$ cat src/rtl/ppu_pkg.sv
// Shared types and constants for the PPU pixel compositor.
// Sprite attribute bundle, dot/line limits and a bit-reverse helper.
package ppu_pkg;

  typedef struct packed {
    logic       hflip;
    logic       behind;
    logic [1:0] pal;
  } spr_attr_t;

  localparam int VIS_DOTS       = 256;
  localparam int SPR_LOAD_FIRST = 257;
  localparam int SPR_LOAD_LAST  = 320;
  localparam int VIS_LINES      = 240;
  localparam int PRE_LINE       = 261;

  function automatic logic [7:0] rev8(input logic [7:0] b);
    logic [7:0] r;
    for (int i = 0; i < 8; i++) r[i] = b[7-i];
    return r;
  endfunction

endpackage

$ cat src/rtl/ppu_pixel_compositor_if.sv
// Render-path bundle between the fetchers, the compositor and palette RAM.
// master drives dot/load inputs; slave is the compositor.
interface ppu_pixel_compositor_if #(
  parameter int NUM_SPR = 8,
  parameter int SLOT_W  = (NUM_SPR > 1) ? $clog2(NUM_SPR) : 1
);
  logic [9:0]        x_idx;
  logic [9:0]        scanline;
  logic [3:0]        bg_pixel;
  logic              show_bg;
  logic              show_spr;
  logic              show_bg_left;
  logic              show_spr_left;
  logic              load_en;
  logic [SLOT_W-1:0] load_slot;
  logic [7:0]        load_x;
  logic [7:0]        load_attr;
  logic [7:0]        load_pt_lo;
  logic [7:0]        load_pt_hi;
  logic              load_is_spr0;
  logic [4:0]        pixel;
  logic              pixel_valid;
  logic              spr0_hit;

  modport master (
    output x_idx, scanline, bg_pixel,
    output show_bg, show_spr, show_bg_left, show_spr_left,
    output load_en, load_slot, load_x, load_attr,
    output load_pt_lo, load_pt_hi, load_is_spr0,
    input  pixel, pixel_valid, spr0_hit
  );

  modport slave (
    input  x_idx, scanline, bg_pixel,
    input  show_bg, show_spr, show_bg_left, show_spr_left,
    input  load_en, load_slot, load_x, load_attr,
    input  load_pt_lo, load_pt_hi, load_is_spr0,
    output pixel, pixel_valid, spr0_hit
  );
endinterface

$ cat src/rtl/ppu_spr_slot.sv
// One sprite output slot: X delay counter plus pattern shifters.
// is_spr0 storage exists only when PPU_SPR0_HIT_EN is defined.
module ppu_spr_slot
  import ppu_pkg::*;
(
  input  logic       clk,
  input  logic       reset_n,
  input  logic       clr_i,
  input  logic       load_i,
  input  logic       shift_i,
  input  logic [7:0] x_i,
  input  spr_attr_t  attr_i,
  input  logic [7:0] lo_i,
  input  logic [7:0] hi_i,
`ifdef PPU_SPR0_HIT_EN
  input  logic       spr0_i,
  output logic       spr0_o,
`endif
  output logic [1:0] col_o,
  output logic [1:0] pal_o,
  output logic       behind_o
);

  logic [7:0] cnt_q, cnt_d;
  logic [7:0] lo_q, lo_d;
  logic [7:0] hi_q, hi_d;
  logic [1:0] pal_q, pal_d;
  logic       beh_q, beh_d;
`ifdef PPU_SPR0_HIT_EN
  logic       s0_q, s0_d;
`endif

  // Clear at end of visible dots, load in window, count/shift on visible dots
  always_comb begin
    cnt_d = cnt_q;
    lo_d  = lo_q;
    hi_d  = hi_q;
    pal_d = pal_q;
    beh_d = beh_q;
`ifdef PPU_SPR0_HIT_EN
    s0_d  = s0_q;
`endif
    if (clr_i) begin
      cnt_d = 8'd0;
      lo_d  = 8'd0;
      hi_d  = 8'd0;
      pal_d = 2'd0;
      beh_d = 1'b0;
`ifdef PPU_SPR0_HIT_EN
      s0_d  = 1'b0;
`endif
    end else if (load_i) begin
      cnt_d = x_i;
      lo_d  = attr_i.hflip ? rev8(lo_i) : lo_i;
      hi_d  = attr_i.hflip ? rev8(hi_i) : hi_i;
      pal_d = attr_i.pal;
      beh_d = attr_i.behind;
`ifdef PPU_SPR0_HIT_EN
      s0_d  = spr0_i;
`endif
    end else if (shift_i) begin
      if (cnt_q != 8'd0) begin
        cnt_d = cnt_q - 8'd1;
      end else begin
        lo_d = {lo_q[6:0], 1'b0};
        hi_d = {hi_q[6:0], 1'b0};
      end
    end
  end

  // Slot state register
  always_ff @(posedge clk or negedge reset_n) begin
    if (!reset_n) begin
      cnt_q <= 8'd0;
      lo_q  <= 8'd0;
      hi_q  <= 8'd0;
      pal_q <= 2'd0;
      beh_q <= 1'b0;
`ifdef PPU_SPR0_HIT_EN
      s0_q  <= 1'b0;
`endif
    end else begin
      cnt_q <= cnt_d;
      lo_q  <= lo_d;
      hi_q  <= hi_d;
      pal_q <= pal_d;
      beh_q <= beh_d;
`ifdef PPU_SPR0_HIT_EN
      s0_q  <= s0_d;
`endif
    end
  end

  assign col_o    = (cnt_q == 8'd0) ? {hi_q[7], lo_q[7]} : 2'b00;
  assign pal_o    = pal_q;
  assign behind_o = beh_q;
`ifdef PPU_SPR0_HIT_EN
  assign spr0_o   = s0_q;
`endif

endmodule

$ cat src/rtl/ppu_pixel_compositor.sv
// Per-dot sprite/background compositor with registered palette address.
// Define PPU_SPR0_HIT_EN to build the sticky sprite-0 hit flag.
module ppu_pixel_compositor
  import ppu_pkg::*;
#(
  parameter int NUM_SPR = 8
) (
  input  logic                   clk,
  input  logic                   reset_n,
  ppu_pixel_compositor_if.slave  bus
);

  localparam int SLOT_W = (NUM_SPR > 1) ? $clog2(NUM_SPR) : 1;

  logic       vis;
  logic       left;
  logic       clr;
  logic       win;
  logic       bg_on;
  logic       spr_on;
  logic [1:0] bg_col;
  logic [3:0] bg_eff;
  logic [1:0] sp_col;
  logic [1:0] w_col;
  logic [1:0] w_pal;
  logic       w_beh;
  logic [4:0] pix_q, pix_d;
  logic       val_q, val_d;
  spr_attr_t  ld_attr;
  logic [3:0] unused_attr;

  logic [1:0] col [NUM_SPR];
  logic [1:0] pal [NUM_SPR];
  logic       beh [NUM_SPR];

  assign vis = (bus.scanline < 10'(VIS_LINES))
            && (bus.x_idx < 10'(VIS_DOTS));
  assign left = bus.x_idx < 10'd8;
  assign clr = bus.x_idx == 10'(VIS_DOTS);
  assign win = (bus.x_idx >= 10'(SPR_LOAD_FIRST))
            && (bus.x_idx <= 10'(SPR_LOAD_LAST));

  assign ld_attr.hflip  = bus.load_attr[6];
  assign ld_attr.behind = bus.load_attr[5];
  assign ld_attr.pal    = bus.load_attr[1:0];
  assign unused_attr = {bus.load_attr[7], bus.load_attr[4:2]};

`ifdef PPU_SPR0_HIT_EN
  logic [NUM_SPR-1:0] s0;
`endif

  for (genvar g = 0; g < NUM_SPR; g++) begin : g_slot
    ppu_spr_slot u_slot (
      .clk      (clk),
      .reset_n  (reset_n),
      .clr_i    (clr),
      .load_i   (win && bus.load_en
                 && (bus.load_slot == SLOT_W'(g))),
      .shift_i  (vis),
      .x_i      (bus.load_x),
      .attr_i   (ld_attr),
      .lo_i     (bus.load_pt_lo),
      .hi_i     (bus.load_pt_hi),
`ifdef PPU_SPR0_HIT_EN
      .spr0_i   (bus.load_is_spr0),
      .spr0_o   (s0[g]),
`endif
      .col_o    (col[g]),
      .pal_o    (pal[g]),
      .behind_o (beh[g])
    );
  end

  // Lowest-index opaque slot wins
  always_comb begin
    w_col = 2'd0;
    w_pal = 2'd0;
    w_beh = 1'b0;
    for (int i = NUM_SPR - 1; i >= 0; i--) begin
      if (col[i] != 2'd0) begin
        w_col = col[i];
        w_pal = pal[i];
        w_beh = beh[i];
      end
    end
  end

  assign bg_on  = bus.show_bg && (!left || bus.show_bg_left);
  assign spr_on = bus.show_spr && (!left || bus.show_spr_left);
  assign bg_col = bg_on ? bus.bg_pixel[1:0] : 2'd0;
  assign bg_eff = (bg_col == 2'd0) ? 4'h0 : bus.bg_pixel;
  assign sp_col = spr_on ? w_col : 2'd0;

  // Compose and hold the last pixel outside visible dots
  always_comb begin
    pix_d = pix_q;
    val_d = 1'b0;
    if (vis) begin
      val_d = 1'b1;
      if (sp_col == 2'd0)
        pix_d = {1'b0, bg_eff};
      else if ((bg_col != 2'd0) && w_beh)
        pix_d = {1'b0, bg_eff};
      else
        pix_d = {1'b1, w_pal, sp_col};
    end
  end

  // Output pixel register
  always_ff @(posedge clk or negedge reset_n) begin
    if (!reset_n) begin
      pix_q <= 5'h00;
      val_q <= 1'b0;
    end else begin
      pix_q <= pix_d;
      val_q <= val_d;
    end
  end

  assign bus.pixel       = pix_q;
  assign bus.pixel_valid = val_q;

`ifdef PPU_SPR0_HIT_EN
  logic hit_q, hit_d;
  logic s0_any;
  logic hit_set;
  logic hit_clr;

  // Any sprite-0 slot opaque on this dot
  always_comb begin
    s0_any = 1'b0;
    for (int i = 0; i < NUM_SPR; i++)
      if (s0[i] && (col[i] != 2'd0)) s0_any = 1'b1;
  end

  assign hit_set = vis && bus.show_bg && bus.show_spr
                && spr_on && s0_any && (bg_col != 2'd0)
                && (bus.x_idx != 10'(VIS_DOTS - 1));
  assign hit_clr = (bus.scanline == 10'(PRE_LINE))
                && (bus.x_idx == 10'd1);

  // Sticky hit; pre-render clear has priority
  always_comb begin
    hit_d = hit_q;
    if (hit_clr) hit_d = 1'b0;
    else if (hit_set) hit_d = 1'b1;
  end

  // Hit flag register
  always_ff @(posedge clk or negedge reset_n) begin
    if (!reset_n) hit_q <= 1'b0;
    else hit_q <= hit_d;
  end

  assign bus.spr0_hit = hit_q;
`else
  logic unused_spr0;
  assign unused_spr0 = bus.load_is_spr0;
  assign bus.spr0_hit = 1'b0;
`endif

endmodule

$ cat src/flat_wrapper.sv
// flat-port wrapper written by rule: the top's interface ports become plain ports
module ppu_pixel_compositor_flat import ppu_pkg::*;
#(
  parameter int NUM_SPR = 8
)
  (clk, reset_n, bus_x_idx, bus_scanline, bus_bg_pixel, bus_show_bg, bus_show_spr, bus_show_bg_left, bus_show_spr_left, bus_load_en, bus_load_slot, bus_load_x, bus_load_attr, bus_load_pt_lo, bus_load_pt_hi, bus_load_is_spr0, bus_pixel, bus_pixel_valid, bus_spr0_hit);
  ppu_pixel_compositor_if #(.NUM_SPR(NUM_SPR)) bus_i ();
  input  logic clk;
  input  logic reset_n;
  input wire logic [$bits(bus_i.x_idx)-1:0] bus_x_idx;
  input wire logic [$bits(bus_i.scanline)-1:0] bus_scanline;
  input wire logic [$bits(bus_i.bg_pixel)-1:0] bus_bg_pixel;
  input wire logic [$bits(bus_i.show_bg)-1:0] bus_show_bg;
  input wire logic [$bits(bus_i.show_spr)-1:0] bus_show_spr;
  input wire logic [$bits(bus_i.show_bg_left)-1:0] bus_show_bg_left;
  input wire logic [$bits(bus_i.show_spr_left)-1:0] bus_show_spr_left;
  input wire logic [$bits(bus_i.load_en)-1:0] bus_load_en;
  input wire logic [$bits(bus_i.load_slot)-1:0] bus_load_slot;
  input wire logic [$bits(bus_i.load_x)-1:0] bus_load_x;
  input wire logic [$bits(bus_i.load_attr)-1:0] bus_load_attr;
  input wire logic [$bits(bus_i.load_pt_lo)-1:0] bus_load_pt_lo;
  input wire logic [$bits(bus_i.load_pt_hi)-1:0] bus_load_pt_hi;
  input wire logic [$bits(bus_i.load_is_spr0)-1:0] bus_load_is_spr0;
  output wire logic [$bits(bus_i.pixel)-1:0] bus_pixel;
  output wire logic [$bits(bus_i.pixel_valid)-1:0] bus_pixel_valid;
  output wire logic [$bits(bus_i.spr0_hit)-1:0] bus_spr0_hit;
  assign bus_i.x_idx = bus_x_idx;
  assign bus_i.scanline = bus_scanline;
  assign bus_i.bg_pixel = bus_bg_pixel;
  assign bus_i.show_bg = bus_show_bg;
  assign bus_i.show_spr = bus_show_spr;
  assign bus_i.show_bg_left = bus_show_bg_left;
  assign bus_i.show_spr_left = bus_show_spr_left;
  assign bus_i.load_en = bus_load_en;
  assign bus_i.load_slot = bus_load_slot;
  assign bus_i.load_x = bus_load_x;
  assign bus_i.load_attr = bus_load_attr;
  assign bus_i.load_pt_lo = bus_load_pt_lo;
  assign bus_i.load_pt_hi = bus_load_pt_hi;
  assign bus_i.load_is_spr0 = bus_load_is_spr0;
  assign bus_pixel = bus_i.pixel;
  assign bus_pixel_valid = bus_i.pixel_valid;
  assign bus_spr0_hit = bus_i.spr0_hit;
  ppu_pixel_compositor #(.NUM_SPR(NUM_SPR)) u_core (.clk(clk), .reset_n(reset_n), .bus(bus_i));
endmodule
$ cat config.mk
export PLATFORM = ihp-sg13g2
export DESIGN_NAME = ppu_pixel_compositor_flat
export DESIGN_NICKNAME = d
export VERILOG_FILES = /design/src/rtl/ppu_pkg.sv /design/src/rtl/ppu_pixel_compositor_if.sv /design/src/rtl/ppu_spr_slot.sv /design/src/rtl/ppu_pixel_compositor.sv /design/src/flat_wrapper.sv
export SDC_FILE = /design/constraint.sdc
export NUM_CORES = 1
export LEC_CHECK = 0
export BUFFER_PORTS_ARGS = -buffer_cell sg13g2_buf_2
export CORE_MARGIN = 20
export CORE_UTILIZATION = 50
export DETAILED_ROUTE_END_ITERATION = 8
export PLACE_DENSITY_LB_ADDON = 0.1
export SETUP_SLACK_MARGIN = 0.5
export SYNTH_ARGS = -nofsm -noshare
export SYNTH_HDL_FRONTEND = slang
export SYNTH_SLANG_ARGS = --single-unit
$ cat constraint.sdc
create_clock -name clk -period 1.4 [get_ports clk]
set_input_delay 0.14 -clock clk [delete_from_list [all_inputs] [get_ports clk]]
set_output_delay 0.14 -clock clk [all_outputs]
set_load 0.02 [all_outputs]
==> results of run 1 <==
==> synth_stat cells <==
cell type,number
nor2b_1,24
nor4_1,16
nor3_2,5
and4_1,8
o21ai_1,151
xnor2_1,10
tielo,1
nor4_2,10
buf_1,100
mux2_1,7
nand2_1,206
nand3b_1,4
xor2_1,11
nand3_1,29
nand2b_1,14
or4_1,8
nand4_1,9
dfrbpq_1,222
a22oi_1,13
buf_8,1
inv_2,1
and2_1,13
nor2b_2,1
inv_1,23
or3_1,4
buf_2,31
nor3_1,78
a21oi_1,202
nor2_2,1
buf_4,5
and3_1,13
a221oi_1,16
or2_1,13
a21o_1,47
nor2_1,185
==> registers in the layout (all words and copies together), names as in the netlist <==
register                       count
u_core.bus.pixel                   5
u_core.bus.pixel_valid             1
u_core.g_slot.u_slot.hi_q         64
u_core.g_slot.u_slot.lo_q         64
u_core.g_slot.u_slot.behind_o      8
u_core.g_slot.u_slot.pal_o        16
u_core.g_slot.u_slot.cnt_q        64
==> repair_timing <==
| item | 4_1_cts | 5_1_grt |
|---|---|---|
| hold buffers | 3 | 0 |
| pin swaps | 113 | 63 |
| gates resized for setup | 251 | 106 |
| hold endpoints to repair | 3 | 0 |
| setup buffers | 65 | 31 |
| gates cloned | 0 | 0 |
| endpoints found under the setup margin | 221 | 221 |
==> worst max-delay path: stages, from the launching register on <==
cell and delay [ns]:
dfrbpq_1 0.20, nor4_1 0.25, nand3_1 0.14, a221oi_1 0.24
o21ai_1 0.10, a221oi_1 0.22, buf_2 0.14, and2_1 0.10
a22oi_1 0.07, o21ai_1 0.06
==> cell type report <==
type                    count  area share
repair buffers            603       0.233
tie cells                   1    0.000233
clock inverters             1    0.000233
multi-input cells        1098       0.367
clock buffers              33      0.0445
flip-flops and latches    222       0.350
inverters                  24     0.00437
==> worst min path at each step <==
stage                                     from                              end  slack (ns)
6_report                               reset_n  u_core.g_slot[7].u_slot.lo_q[2]        0.07
5_1_grt                                reset_n  u_core.g_slot[7].u_slot.lo_q[2]        0.03
4_1_cts                                reset_n  u_core.g_slot[7].u_slot.lo_q[2]        0.05
3_5_place_dp   u_core.g_slot[2].u_slot.lo_q[2]  u_core.g_slot[2].u_slot.lo_q[2]        0.28
3_3_place_gp   u_core.g_slot[2].u_slot.lo_q[3]  u_core.g_slot[2].u_slot.lo_q[3]        0.27
2_1_floorplan                          reset_n              u_core.bus.pixel[0]        0.24
==> routing by layer <==
metal / vias to the layer above / GRT usage
Metal4: 2 / 0.00467
Metal5: - / 0
Metal3: 353 / 0.176
Metal1: 6294 / -
Metal2: 5842 / 0.287
==> cells by family (layout without fill, tap and decap cells) <==
group	Yosys count	after routing
AND/OR/NAND/NOR	641	641
AO/OA/AOI/OAI	429	429
XOR/XNOR	21	21
flip-flops	222	222
other	1	1
buffers and inverters	161	661
multiplexers	7	7
==> cell usage in the layout (no fill, tap or decap), types with 7 or more instances in the layout <==
cell        n
nor4_1      7
or2_1      10
xnor2_1    10
buf_2     159
nor4_2     19
nand2_1   115
nand2b_1   11
a221oi_1   16
mux2_1      7
a21oi_2    62
buf_4      35
nand4_1     9
buf_1     282
nor3_2     64
nand3_1    29
nor3_1     19
dfrbpq_2   22
xor2_1     11
a21oi_1   140
or4_1       8
inv_1      23
nor2_2     32
o21ai_1   151
and4_1      8
and2_2      7
a21o_1     47
nor2b_1    23
buf_8     115
nor2_1    154
a22oi_1    13
nand2_2    91
and3_1     10
buf_16     42
dfrbpq_1  200
==> power groups by stage <==
| stage | registers, mW | logic [mW] | clock network, mW |
|---|---|---|---|
| global placement | 10.3 | 2.84 | 0 |
| finish | 10.3 | 3.59 | 5.01 |
| detailed placement | 10.3 | 2.92 | 0 |
| floorplan | 10.4 | 1.73 | 0 |
| CTS | 10.3 | 3.31 | 5.00 |
| global route | 10.4 | 3.90 | 5.25 |
==> results_tabular.tex, run 1 <==
\begin{tabular}{lr}
\hline
Metric & Value \\
\hline
\multicolumn{2}{l}{\textbf{Status}} \\
Status & finished, violations left \\
Failing checks & negative setup slack \\
\multicolumn{2}{l}{\textbf{Synth}} \\
Largest area contributor in the synthesized netlist & dfrbpq\_1 \\
Area share of xor/xnor cells in the synthesized design & 0.0137 \\
Share of synthesized area occupied by flip-flops and latches & 0.490 \\
Number of different library cells in the post-synthesis netlist & 35 \\
Synth Area per Inst & around 15 µm² \\
Fraction of synthesized cell area taken by the top area cell type & 0.490 \\
Cell count after synthesis & 1482 \\
Syn nets & 1549 \\
Largest cells by area after synthesis & dfrbpq\_1 49\%, a21oi\_1 8.3\%, nand2\_1 6.7\%, o21ai\_1 6.2\%, nor2\_1 6.0\% \\
Warnings, synthesis & 1 \\
Post-synthesis cell area & 22200 µm² \\
Combinational family with the most area after synthesis & simple AND/OR/NAND/NOR gates \\
Portion of netlist area occupied by mux cells & 0.00572 \\
Simple-gate share of the synthesized area & 0.247 \\
Compound-gate portion of the synthesized area & 0.188 \\
Synthesized flop and latch total & 222 \\
\multicolumn{2}{l}{\textbf{STA}} \\
Final-layout worst hold slack & 0.0725 ns \\
Worst slew margin relative to its limit & 0.853 \\
Clock period minus final worst setup slack & 1.68 ns \\
Ratio of final minimum period to clock period & 1.20 \\
Max-slew violation count & 0 \\
Pins over their fanout limit & 0 \\
Final setup violation count & 15 \\
Setup WS post-layout & -0.277 ns \\
Skew final & approximately 0.0075 ns \\
TNS Setup & -1.60 ns \\
Worst-Margin Slew & 0.368 ns \\
FMAX & 596 MHz \\
RSZ-0062 raised after global routing & yes \\
Endpoints failing hold & 0 \\
\multicolumn{2}{l}{\textbf{Cells and area}} \\
Number of fill cells & 1967 \\
Post-Layout Cell Count & 1982 \\
Finished Core Util & 0.713 \\
Flip-flop and latch area & 10900 µm² \\
Nets@finish & 2050 \\
Ant. Diodes & 0 \\
Multi-input logic area & roughly 11000 µm² \\
Layout-stage area growth over the synthesis result & 40.3\% \\
Post-route design area & about 31000 µm² \\
Ratio of cells with drive above 1 in the final layout & 0.334 \\
\multicolumn{2}{l}{\textbf{Detailed routing}} \\
Remaining antenna violation count & 0 \\
Average wire length per cell after detail routing & 28.0 µm \\
Via count of the routed design & between 10000 and 15000 \\
DRC & 0 \\
Vias per cell & 6.30 \\
Count of routing violations after the opening detailed-route iteration & 710 \\
Final Routed Wirelength & 55.4 mm \\
Number of iterations in the first detailed-routing pass & 4 \\
Uppermost metal layer occupied by signal nets & Metal5 \\
Metal4 Wirelength & between 2 and 2.5 mm \\
Metal3 wirelength from detailed routing & around 24 mm \\
Metal2 WL & roughly 30 mm \\
\multicolumn{2}{l}{\textbf{Min path}} \\
Min-delay worst type & in -> async \\
\multicolumn{2}{l}{\textbf{Critical path}} \\
Worst Reg2Reg Path Length in Cells & 9 \\
Timing startpoint of the critical path & u\_core.g\_slot[3].u\_slot.cnt\_q[2] \\
Startpoint types & flop \\
Arrival time at the worst endpoint & 1.85 ns \\
Data required time of the critical path & 1.57 ns \\
CP endpoint & u\_core.bus.pixel[3] \\
Setup slack, reg-to-reg & -0.28 ns \\
Crit Reg-Reg Endpoint & u\_core.bus.pixel[3] \\
Critical path type & reg -> reg \\
Max FO, Critical Path & 3 \\
Crit path capture type & flop \\
Origin of the critical flop-to-flop path & u\_core.g\_slot[3].u\_slot.cnt\_q[2] \\
\multicolumn{2}{l}{\textbf{Pwr}} \\
Pwr dens & 607 nW/µm² \\
Net Sw Power & 4.12 mW \\
Sw Share & 0.218 \\
Clock network power share & 0.265 \\
Comb power frac & 0.190 \\
Cell leakage power & 1050 nW \\
Internal Pwr Total & 14.8 mW \\
Overall power of the completed layout & between 15 and 20 mW \\
Peak supply drop & $\sim$34 mV \\
Proportion of power drawn by flip-flops and latches & 0.545 \\
\multicolumn{2}{l}{\textbf{Clock network}} \\
Max H-tree Level & 2 \\
\# clock sinks & 222 \\
Worst-Skew Late Latency & 0.31 ns \\
Max clock buf depth & 3 \\
Clock tree from TritonCTS & done \\
CTS Root Buffer Type & buf\_8 \\
Total CTS buffers & 33 \\
Register clock-pin slew on the reported worst setup and hold paths & 0.03 ns \\
\multicolumn{2}{l}{\textbf{GRT}} \\
Maximum number of pins on one net before global-route repair & 9 \\
Global router's overall resource usage & 0.114 \\
Number of global-route vias before repair & 12200 \\
Antenna violations before repair & 0 \\
Congestion Overflow GR & 0 \\
First-pass GRT wire length & 84.0 mm \\
\multicolumn{2}{l}{\textbf{Floorplan}} \\
Top Ports & 74 \\
Die Span Y & 251 µm \\
Area of the core & 43700 µm² \\
Die width & 251 µm \\
Starting Density & 0.508 \\
Row cnt & 55 \\
Die Outline Area & about 63000 µm² \\
Tap cells & 0 \\
\multicolumn{2}{l}{\textbf{Place}} \\
Number of placed instances with taps included & between 1500 and 2000 \\
Final estimated routing congestion in global placement & 0.500 \\
Worst Setup Slack post-DPL & -0.262 ns \\
Placed Instance Area & 26700 µm² \\
Port Buf Inserts & 63 \\
Total half-perimeter wirelength after legalization and detailed placement & 39.6 mm \\
\multicolumn{2}{l}{\textbf{Job}} \\
Max-capacitance violation count & 0 \\
\hline
\end{tabular}
Note: power is estimated with default switching activity, not from simulation.
==> inputs of run 2 (changes only) <==
--- a/config.mk
+++ b/config.mk
@@ -7,4 +7,5 @@
 export LEC_CHECK = 0
 export BUFFER_PORTS_ARGS = -buffer_cell sg13g2_buf_2
+export CORE_ASPECT_RATIO = 1.75
 export CORE_MARGIN = 20
 export CORE_UTILIZATION = 50
==> constraint.sdc (replaced) <==
create_clock -name clk -period 1.4 [get_ports clk]
set_input_delay 0 -clock clk [delete_from_list [all_inputs] [get_ports clk]]
set_output_delay 0 -clock clk [all_outputs]
set_load 0.02 [all_outputs]
==> run 2 against run 1 <==
  * The flow still finishes with violations (negative setup slack)
  * Register-to-register slack better by 0.11 ns
  * Worst hold slack lost 0.063 ns
  * Sequential cell count unchanged
  * Core utilization is 2.2 points lower
  * Sequential power hardly changed
  * Power is 1.1% higher
  * Largest power group unchanged
  * Highest routed layer unchanged
==> results_tabular.tex, run 2 (synthesized netlist as in run 1, its figures left out) <==
\begin{tabular}{lr}
\hline
Metric & Value \\
\hline
\multicolumn{2}{l}{\textbf{Floorplan}} \\
Area of the core & 43800 µm² (+0.30\%) \\
Top Ports & 74 (unchanged) \\
Die Outline Area & 63500 µm² (+1.1\%) \\
Tap cells & 0 (unchanged) \\
Row cnt & 73 (+33\%) \\
Die Span Y & 319 µm (+27\%) \\
Die width & 199 µm (-21\%) \\
Starting Density & 0.507 (-0.00153) \\
\multicolumn{2}{l}{\textbf{STA}} \\
Clock period minus final worst setup slack & 1.57 ns (-0.111 ns) \\
TNS Setup & -2.14 ns (-0.532 ns) \\
Final setup violation count & 35 (+20) \\
FMAX & 639 MHz (+7.1\%) \\
RSZ-0062 raised after global routing & yes \\
Endpoints failing hold & 0 (unchanged) \\
Skew final & 0.0125 ns (+0.00505 ns) \\
Max-slew violation count & 0 (unchanged) \\
Pins over their fanout limit & 0 (unchanged) \\
Setup WS post-layout & -0.165 ns (+0.111 ns) \\
Worst-Margin Slew & 0.309 ns (-0.0588 ns) \\
Ratio of final minimum period to clock period & 1.12 (-0.0795) \\
Worst slew margin relative to its limit & 0.877 (+0.0235) \\
Final-layout worst hold slack & 0.00923 ns (-0.0633 ns) \\
\multicolumn{2}{l}{\textbf{Clock network}} \\
Worst-Skew Late Latency & 0.31 ns (about the same) \\
Total CTS buffers & 33 (unchanged) \\
Clock tree from TritonCTS & done \\
Max H-tree Level & 2 (unchanged) \\
CTS Root Buffer Type & buf\_8 \\
Register clock-pin slew on the reported worst setup and hold paths & 0.03 ns (about the same) \\
Max clock buf depth & 3 (unchanged) \\
\# clock sinks & 222 (unchanged) \\
\multicolumn{2}{l}{\textbf{Critical path}} \\
Max FO, Critical Path & 3 (unchanged) \\
Arrival time at the worst endpoint & 1.75 ns (-0.10 ns) \\
Startpoint types & flop \\
Data required time of the critical path & 1.58 ns (about the same) \\
Worst Reg2Reg Path Length in Cells & 11 (+2) \\
Critical path type & reg -> reg \\
Crit path capture type & flop \\
\multicolumn{2}{l}{\textbf{Detailed routing}} \\
Vias per cell & 6.45 (+2.4\%) \\
Number of iterations in the first detailed-routing pass & 5 (+1) \\
Count of routing violations after the opening detailed-route iteration & 776 (+9.3\%) \\
Metal4 Wirelength & 5.11 mm (+110\%) \\
Average wire length per cell after detail routing & 28.9 µm (+3.3\%) \\
Metal2 WL & 30.9 mm (+5.9\%) \\
Via count of the routed design & 12600 (+0.72\%) \\
Final Routed Wirelength & 56.4 mm (+1.7\%) \\
DRC & 0 (unchanged) \\
Remaining antenna violation count & 0 (unchanged) \\
Metal3 wirelength from detailed routing & 20.3 mm (-15\%) \\
\multicolumn{2}{l}{\textbf{Cells and area}} \\
Ant. Diodes & 0 (unchanged) \\
Finished Core Util & 0.691 (-0.0219) \\
Most frequent cells in the layout & 275 x buf\_1, 195 x dfrbpq\_1, 166 x a21oi\_1 \\
Registers with the most flip-flops & u\_core.g\_slot.u\_slot.cnt\_q x64, u\_core.g\_slot.u\_slot.hi\_q x64, u\_core.g\_slot.u\_slot.lo\_q x64 \\
Ratio of cells with drive above 1 in the final layout & 0.303 (-0.0309) \\
Post-route design area & 30300 µm² (-2.8\%) \\
Leading cell type in the layout, fill and taps excluded & buf\_1 \\
Layout-stage area growth over the synthesis result & 36.4\% \\
Nets@finish & 2018 (-1.6\%) \\
\multicolumn{2}{l}{\textbf{Status}} \\
Failing checks & negative setup slack \\
Status & finished, violations left \\
\multicolumn{2}{l}{\textbf{Place}} \\
Final estimated routing congestion in global placement & 0.542 (+8.4\%) \\
Placed Instance Area & 26100 µm² (-2.1\%) \\
Port Buf Inserts & 63 (unchanged) \\
Total half-perimeter wirelength after legalization and detailed placement & 41.3 mm (+4.3\%) \\
\multicolumn{2}{l}{\textbf{Pwr}} \\
Overall power of the completed layout & 19.1 mW (+1.1\%) \\
Peak supply drop & 24.7 mV (-27\%) \\
Cell leakage power & 1070 nW (+2.5\%) \\
Pwr dens & 631 nW/µm² (+4.0\%) \\
\multicolumn{2}{l}{\textbf{GRT}} \\
Maximum number of pins on one net before global-route repair & 9 (unchanged) \\
Congestion Overflow GR & 0 (unchanged) \\
Number of global-route vias before repair & 11800 (-3.2\%) \\
Antenna violations before repair & 0 (unchanged) \\
First-pass GRT wire length & 83.7 mm (-0.39\%) \\
Global router's overall resource usage & 0.113 (-0.000434) \\
\multicolumn{2}{l}{\textbf{Min path}} \\
Hold Crit Depth & 3 \\
Min-delay worst type & in -> reg \\
\multicolumn{2}{l}{\textbf{Job}} \\
Max-capacitance violation count & 0 (unchanged) \\
\hline
\end{tabular}
run 2: cell types whose count changed in the layout (fill, tap and decap cells not counted), moves of 5 or more:
cell	previous run	this run
a21oi_1	140	166
a21oi_2	62	36
buf_1	282	275
buf_8	115	81
dfrbpq_1	200	195
dfrbpq_2	22	27
dlygate4sd3_1	3	16
nand2_1	115	126
nand2_2	91	80
nor2_1	154	159
nor2_2	32	27
nor4_1	7	2
nor4_2	19	24
run 2: layout make-up:
class	count	area (µm²)
Inverter	24	143
Multi-Input combinational cell	1098	11300
Fill cell	2092	13500
Timing Repair Buffer	571	6560
Sequential cell	222	10900
Tie cell	1	7.26
Clock buffer	33	1390
Clock inverter	1	7.26
run 2: path summary, 6_finish.rpt:
| path | from | to | slack [ns] |
|---|---|---|---|
| setup / recovery | u_core.g_slot[6].u_slot.cnt_q[3] | u_core.bus.pixel[3] | -0.17 |
| hold / removal | bus_load_x[3] | u_core.g_slot[7].u_slot.cnt_q[3] | 0.009 |
| setup reg to reg | u_core.g_slot[6].u_slot.cnt_q[3] | u_core.bus.pixel[3] | -0.17 |
| hold reg to reg | u_core.g_slot[3].u_slot.lo_q[5] | u_core.g_slot[3].u_slot.lo_q[5] | 0.28 |
| max in group asynchronous | reset_n | u_core.g_slot[5].u_slot.cnt_q[7] | 0.87 |
| min in group asynchronous | reset_n | u_core.g_slot[1].u_slot.hi_q[2] | 0.13 |
run 2: what timing repair did:
action	4_1_cts	5_1_grt
setup buffers	68	29
hold endpoints to repair	49	0
resized for setup	147	119
endpoints found under the setup margin	221	221
pin swaps	87	65
hold buffers	16	0
run 2: per-layer routing:
metal	part of all wire	global-route usage	up-vias
Metal3	0.36	0.146	540
Metal2	0.55	0.309	5789
Metal5	0.0014	0	-
Metal1	-	-	6243
Metal4	0.091	0.0175	9
run 2: critical path: stages, from the launching register on:
cell and delay (ns):
dfrbpq_1 0.18, nor4_2 0.14, buf_2 0.12, nand3_1 0.09, buf_4 0.10, a221oi_1 0.14
o21ai_1 0.10, a221oi_1 0.22, buf_2 0.14, and2_1 0.10, a22oi_1 0.07, o21ai_1 0.05
run 2: power breakdown:
part	total [mW]	internal (mW)	switching, mW
clock	5.01	3.15	1.85
sequential	10.4	9.94	0.436
combinational	3.73	1.85	1.88
run 2: through the flow:
stage	setup WS [ns]	std cells
after floorplan	-0.0668	1482
after global placement	-0.155	1803
after detailed placement	-0.180	1803
after CTS	-0.150	1921
after global routing	-0.271	1950
final	-0.165	1950
==> inputs of run 3 (changes only) <==
CORE_UTILIZATION = 55   (was 50)
CTS_CLUSTER_SIZE = 5   (was not set)
==> run 3 against run 2 <==
  * Critical path type unchanged
  * Die area decreased by 7.6%
  * Count of clock-buffer cells in the layout grew 39
  * The run still ends with negative setup slack unresolved
  * Sequential power barely moved
  * Maximum frequency decreased by 2.8%
  * Critical endpoint is now u_core.bus.pixel[0]
  * Worst setup slack got worse by 0.045 ns
  * Non-clock buffer count fell by 31
==> results_tabular.tex, run 3 (synthesized netlist as in run 1, its figures left out) <==
\begin{tabular}{lr}
\hline
Metric & Value \\
\hline
\multicolumn{2}{l}{\textbf{Detailed routing}} \\
Remaining antenna violation count & 0 (unchanged) \\
Average wire length per cell after detail routing & 28.5 µm (-1.4\%) \\
DRC & 0 (unchanged) \\
Vias per cell & 6.54 (+1.4\%) \\
Number of iterations in the first detailed-routing pass & 5 (unchanged) \\
Final Routed Wirelength & 55.8 mm (-1.0\%) \\
Via count of the routed design & 12800 (+1.7\%) \\
Count of routing violations after the opening detailed-route iteration & 995 (+28\%) \\
\multicolumn{2}{l}{\textbf{GRT}} \\
Metal2 Usage GRT & 0.336 (+0.0273) \\
First-pass GRT wire length & 84.0 mm (+0.36\%) \\
Number of global-route vias before repair & 12100 (+2.6\%) \\
Congestion Overflow GR & 0 (unchanged) \\
Maximum number of pins on one net before global-route repair & 9 (unchanged) \\
Global router's overall resource usage & 0.124 (+0.0105) \\
Antenna violations before repair & 0 (unchanged) \\
GR Layer Usage Metal3 & 0.161 (+0.0147) \\
Metal4 global-route usage & 0.0200 (+0.00251) \\
Highest-utilization routing layer at the global route stage & Metal2 \\
\multicolumn{2}{l}{\textbf{Critical path}} \\
Largest stage delay on the critical path & 0.18 ns (-0.04 ns) \\
Startpoint types & flop \\
Worst Reg2Reg Path Length in Cells & 11 (unchanged) \\
Crit Reg-Reg Endpoint & u\_core.bus.pixel[0] \\
Critical-path cell list & nor4\_2 > buf\_2 > buf\_1 > and2\_2 > a221oi\_1 > buf\_2 > o21ai\_1 > a221oi\_1 > nand2b\_1 > o21ai\_1 > mux2\_1 \\
Setup slack, reg-to-reg & -0.21 ns (-0.05 ns) \\
Crit path capture type & flop \\
Crit path max-delay cell type & dfrbpq\_2 \\
Total number of cells along the worst setup path & 11 (unchanged) \\
Origin of the critical flop-to-flop path & u\_core.g\_slot[6].u\_slot.cnt\_q[3] \\
Max FO, Critical Path & 4 (+1) \\
Cell family with the largest share of critical-path delay & compound AO/OA/AOI/OAI gates \\
Arrival time at the worst endpoint & 1.81 ns (+0.06 ns) \\
Critical path type & reg -> reg \\
Number of buffer and inverter stages on the critical path & 3 (unchanged) \\
Data required time of the critical path & 1.60 ns (+0.02 ns) \\
\multicolumn{2}{l}{\textbf{STA}} \\
Max-slew violation count & 0 (unchanged) \\
RSZ-0062 raised after global routing & yes \\
Skew final & 0.00925 ns (-0.00328 ns) \\
Endpoints failing hold & 0 (unchanged) \\
Worst slew margin relative to its limit & 0.815 (-0.0617) \\
Worst-Margin Slew & 0.464 ns (+0.155 ns) \\
TNS Setup & -2.67 ns (-0.533 ns) \\
Final setup violation count & 49 (+40\%) \\
Ratio of final minimum period to clock period & 1.15 (+0.0324) \\
Clock period minus final worst setup slack & 1.61 ns (+0.0454 ns) \\
Pins over their fanout limit & 0 (unchanged) \\
Setup WS post-layout & -0.211 ns (-0.0454 ns) \\
FMAX & 621 MHz (-2.8\%) \\
\multicolumn{2}{l}{\textbf{Floorplan}} \\
Top Ports & 74 (unchanged) \\
Row cnt & 69 (-5.5\%) \\
Area of the core & 39600 µm² (-9.8\%) \\
Tap cells & 0 (unchanged) \\
Die Span Y & 306 µm (-4.1\%) \\
Die width & 192 µm (-3.7\%) \\
Starting Density & 0.561 (+0.0548) \\
Die Outline Area & 58700 µm² (-7.6\%) \\
\multicolumn{2}{l}{\textbf{Clock network}} \\
Register clock-pin slew on the reported worst setup and hold paths & 0.02 ns (about the same) \\
Worst-Skew Late Latency & 0.32 ns (about the same) \\
Max H-tree Level & 3 (+1) \\
CTS Root Buffer Type & buf\_8 \\
Total CTS buffers & 54 (+64\%) \\
\# clock sinks & 222 (unchanged) \\
Clock tree from TritonCTS & done \\
Max clock buf depth & 3 (unchanged) \\
\multicolumn{2}{l}{\textbf{Cells and area}} \\
Ant. Diodes & 0 (unchanged) \\
Layout-stage area growth over the synthesis result & 38.9\% \\
Most frequent cells in the layout & 292 x buf\_1, 198 x dfrbpq\_1, 172 x a21oi\_1 \\
Ratio of cells with drive above 1 in the final layout & 0.284 (-0.0185) \\
Registers with the most flip-flops & u\_core.g\_slot.u\_slot.cnt\_q x64, u\_core.g\_slot.u\_slot.hi\_q x64, u\_core.g\_slot.u\_slot.lo\_q x64 \\
Leading cell type in the layout, fill and taps excluded & buf\_1 \\
Nets@finish & 2008 (-0.50\%) \\
\multicolumn{2}{l}{\textbf{Place}} \\
Port Buf Inserts & 63 (unchanged) \\
Worst Setup Slack post-DPL & -0.261 ns (-0.0805 ns) \\
Final estimated routing congestion in global placement & 0.544 (+0.35\%) \\
Total half-perimeter wirelength after legalization and detailed placement & 40.4 mm (-2.3\%) \\
\multicolumn{2}{l}{\textbf{Pwr}} \\
Sw Share & 0.212 (-0.00622) \\
Pwr dens & 714 nW/µm² (+13\%) \\
Clock network power share & 0.360 (+0.098) \\
Internal Pwr Total & 17.3 mW (+16\%) \\
Peak supply drop & 12.0 mV (-51\%) \\
Net Sw Power & 4.67 mW (+12\%) \\
Cell leakage power & 810 nW (-25\%) \\
Comb power frac & 0.170 (-0.025) \\
Proportion of power drawn by flip-flops and latches & 0.470 (-0.073) \\
\multicolumn{2}{l}{\textbf{Min path}} \\
Beginning of the worst hold path & bus\_scanline[9] \\
Hold Crit Depth & 5 (+2) \\
Worst hold endpoint & u\_core.bus.pixel\_valid \\
Min-delay worst type & in -> reg \\
\multicolumn{2}{l}{\textbf{Status}} \\
Status & finished, violations left \\
Failing checks & negative setup slack \\
\multicolumn{2}{l}{\textbf{Job}} \\
Max-capacitance violation count & 0 (unchanged) \\
\hline
\end{tabular}
==> run 3: changes by cell type in the layout (fill, tap and decap cells not counted), moves of 7 or more <==
cell | previous run | this run
buf_4 | 35 | 17
nor3_1 | 23 | 16
buf_16 | 41 | 61
nor3_2 | 60 | 67
buf_2 | 156 | 147
buf_1 | 275 | 292
nand2_2 | 80 | 68
nand2_1 | 126 | 138
==> run 3: power by group through the flow <==
stage	combinational [mW]	sequential [mW]	clock [mW]
6_report	3.75	10.3	7.92
3_5_place_dp	2.92	10.4	0
5_1_grt	4.03	10.4	8.19
2_1_floorplan	1.80	10.4	0
4_1_cts	3.36	10.3	7.93
3_3_place_gp	2.86	10.3	0
==> run 3: timing repair <==
action / in CTS / in global routing
pin swaps: 104 / 51
setup buffers: 52 / 28
gates resized for setup: 167 / 73
hold buffers: 16 / 0
endpoints found under the hold margin: 57 / 0
setup endpoints to repair: 215 / 221
==> run 3: metrics by stage <==
stage / util / area (µm²) / total power, mW / hold WS, ns / std cells
floorplan: - / 24100 / 12.2 / 0.0970 / 1482
global placement: 0.654 / 25900 / 13.2 / 0.181 / 1788
detailed placement: 0.654 / 25900 / 13.3 / 0.188 / 1789
CTS: 0.764 / 30200 / 21.6 / 0.0559 / 1929
global route: 0.780 / 30800 / 22.6 / 0.0414 / 1957
finish: 0.780 / 30800 / 22.0 / 0.0561 / 1957
==> run 3: layer usage <==
layer	routed length (µm)	part of all wire	up-vias
Metal3	20400	0.37	633
Metal1	-	-	6226
Metal4	5630	0.10	4
Metal2	29700	0.53	5936
Metal5	37	0.00066	-
==> run 3: worst register-to-register path: cells and delay by family (launching register included) <==
family,cells,stage delay (ns)
flops,1,0.18
buf+inv,3,0.33
mux,1,0.11
compound gates,4,0.45
simple gates,3,0.43
==> run 3: layout make-up <==
cell class	count	area, µm²
Clock buffer	72	2510
Multi-Input combinational cell	1098	11200
Fill cell	1616	8720
Tie cell	1	7.26
Sequential cell	222	10900
Inverter	24	143
Timing Repair Buffer	540	6080
==> run 3: worst max-delay path by stage <==
stage                                      from                              end  slack [ns]
4_1_cts        u_core.g_slot[6].u_slot.cnt_q[3]              u_core.bus.pixel[2]       -0.21
3_3_place_gp   u_core.g_slot[6].u_slot.cnt_q[3]              u_core.bus.pixel[2]       -0.15
6_report       u_core.g_slot[6].u_slot.cnt_q[3]              u_core.bus.pixel[0]       -0.21
3_5_place_dp                       bus_x_idx[0]  u_core.g_slot[0].u_slot.lo_q[7]       -0.26
2_1_floorplan  u_core.g_slot[5].u_slot.cnt_q[1]              u_core.bus.pixel[0]       -0.07
5_1_grt        u_core.g_slot[6].u_slot.cnt_q[3]              u_core.bus.pixel[2]       -0.30
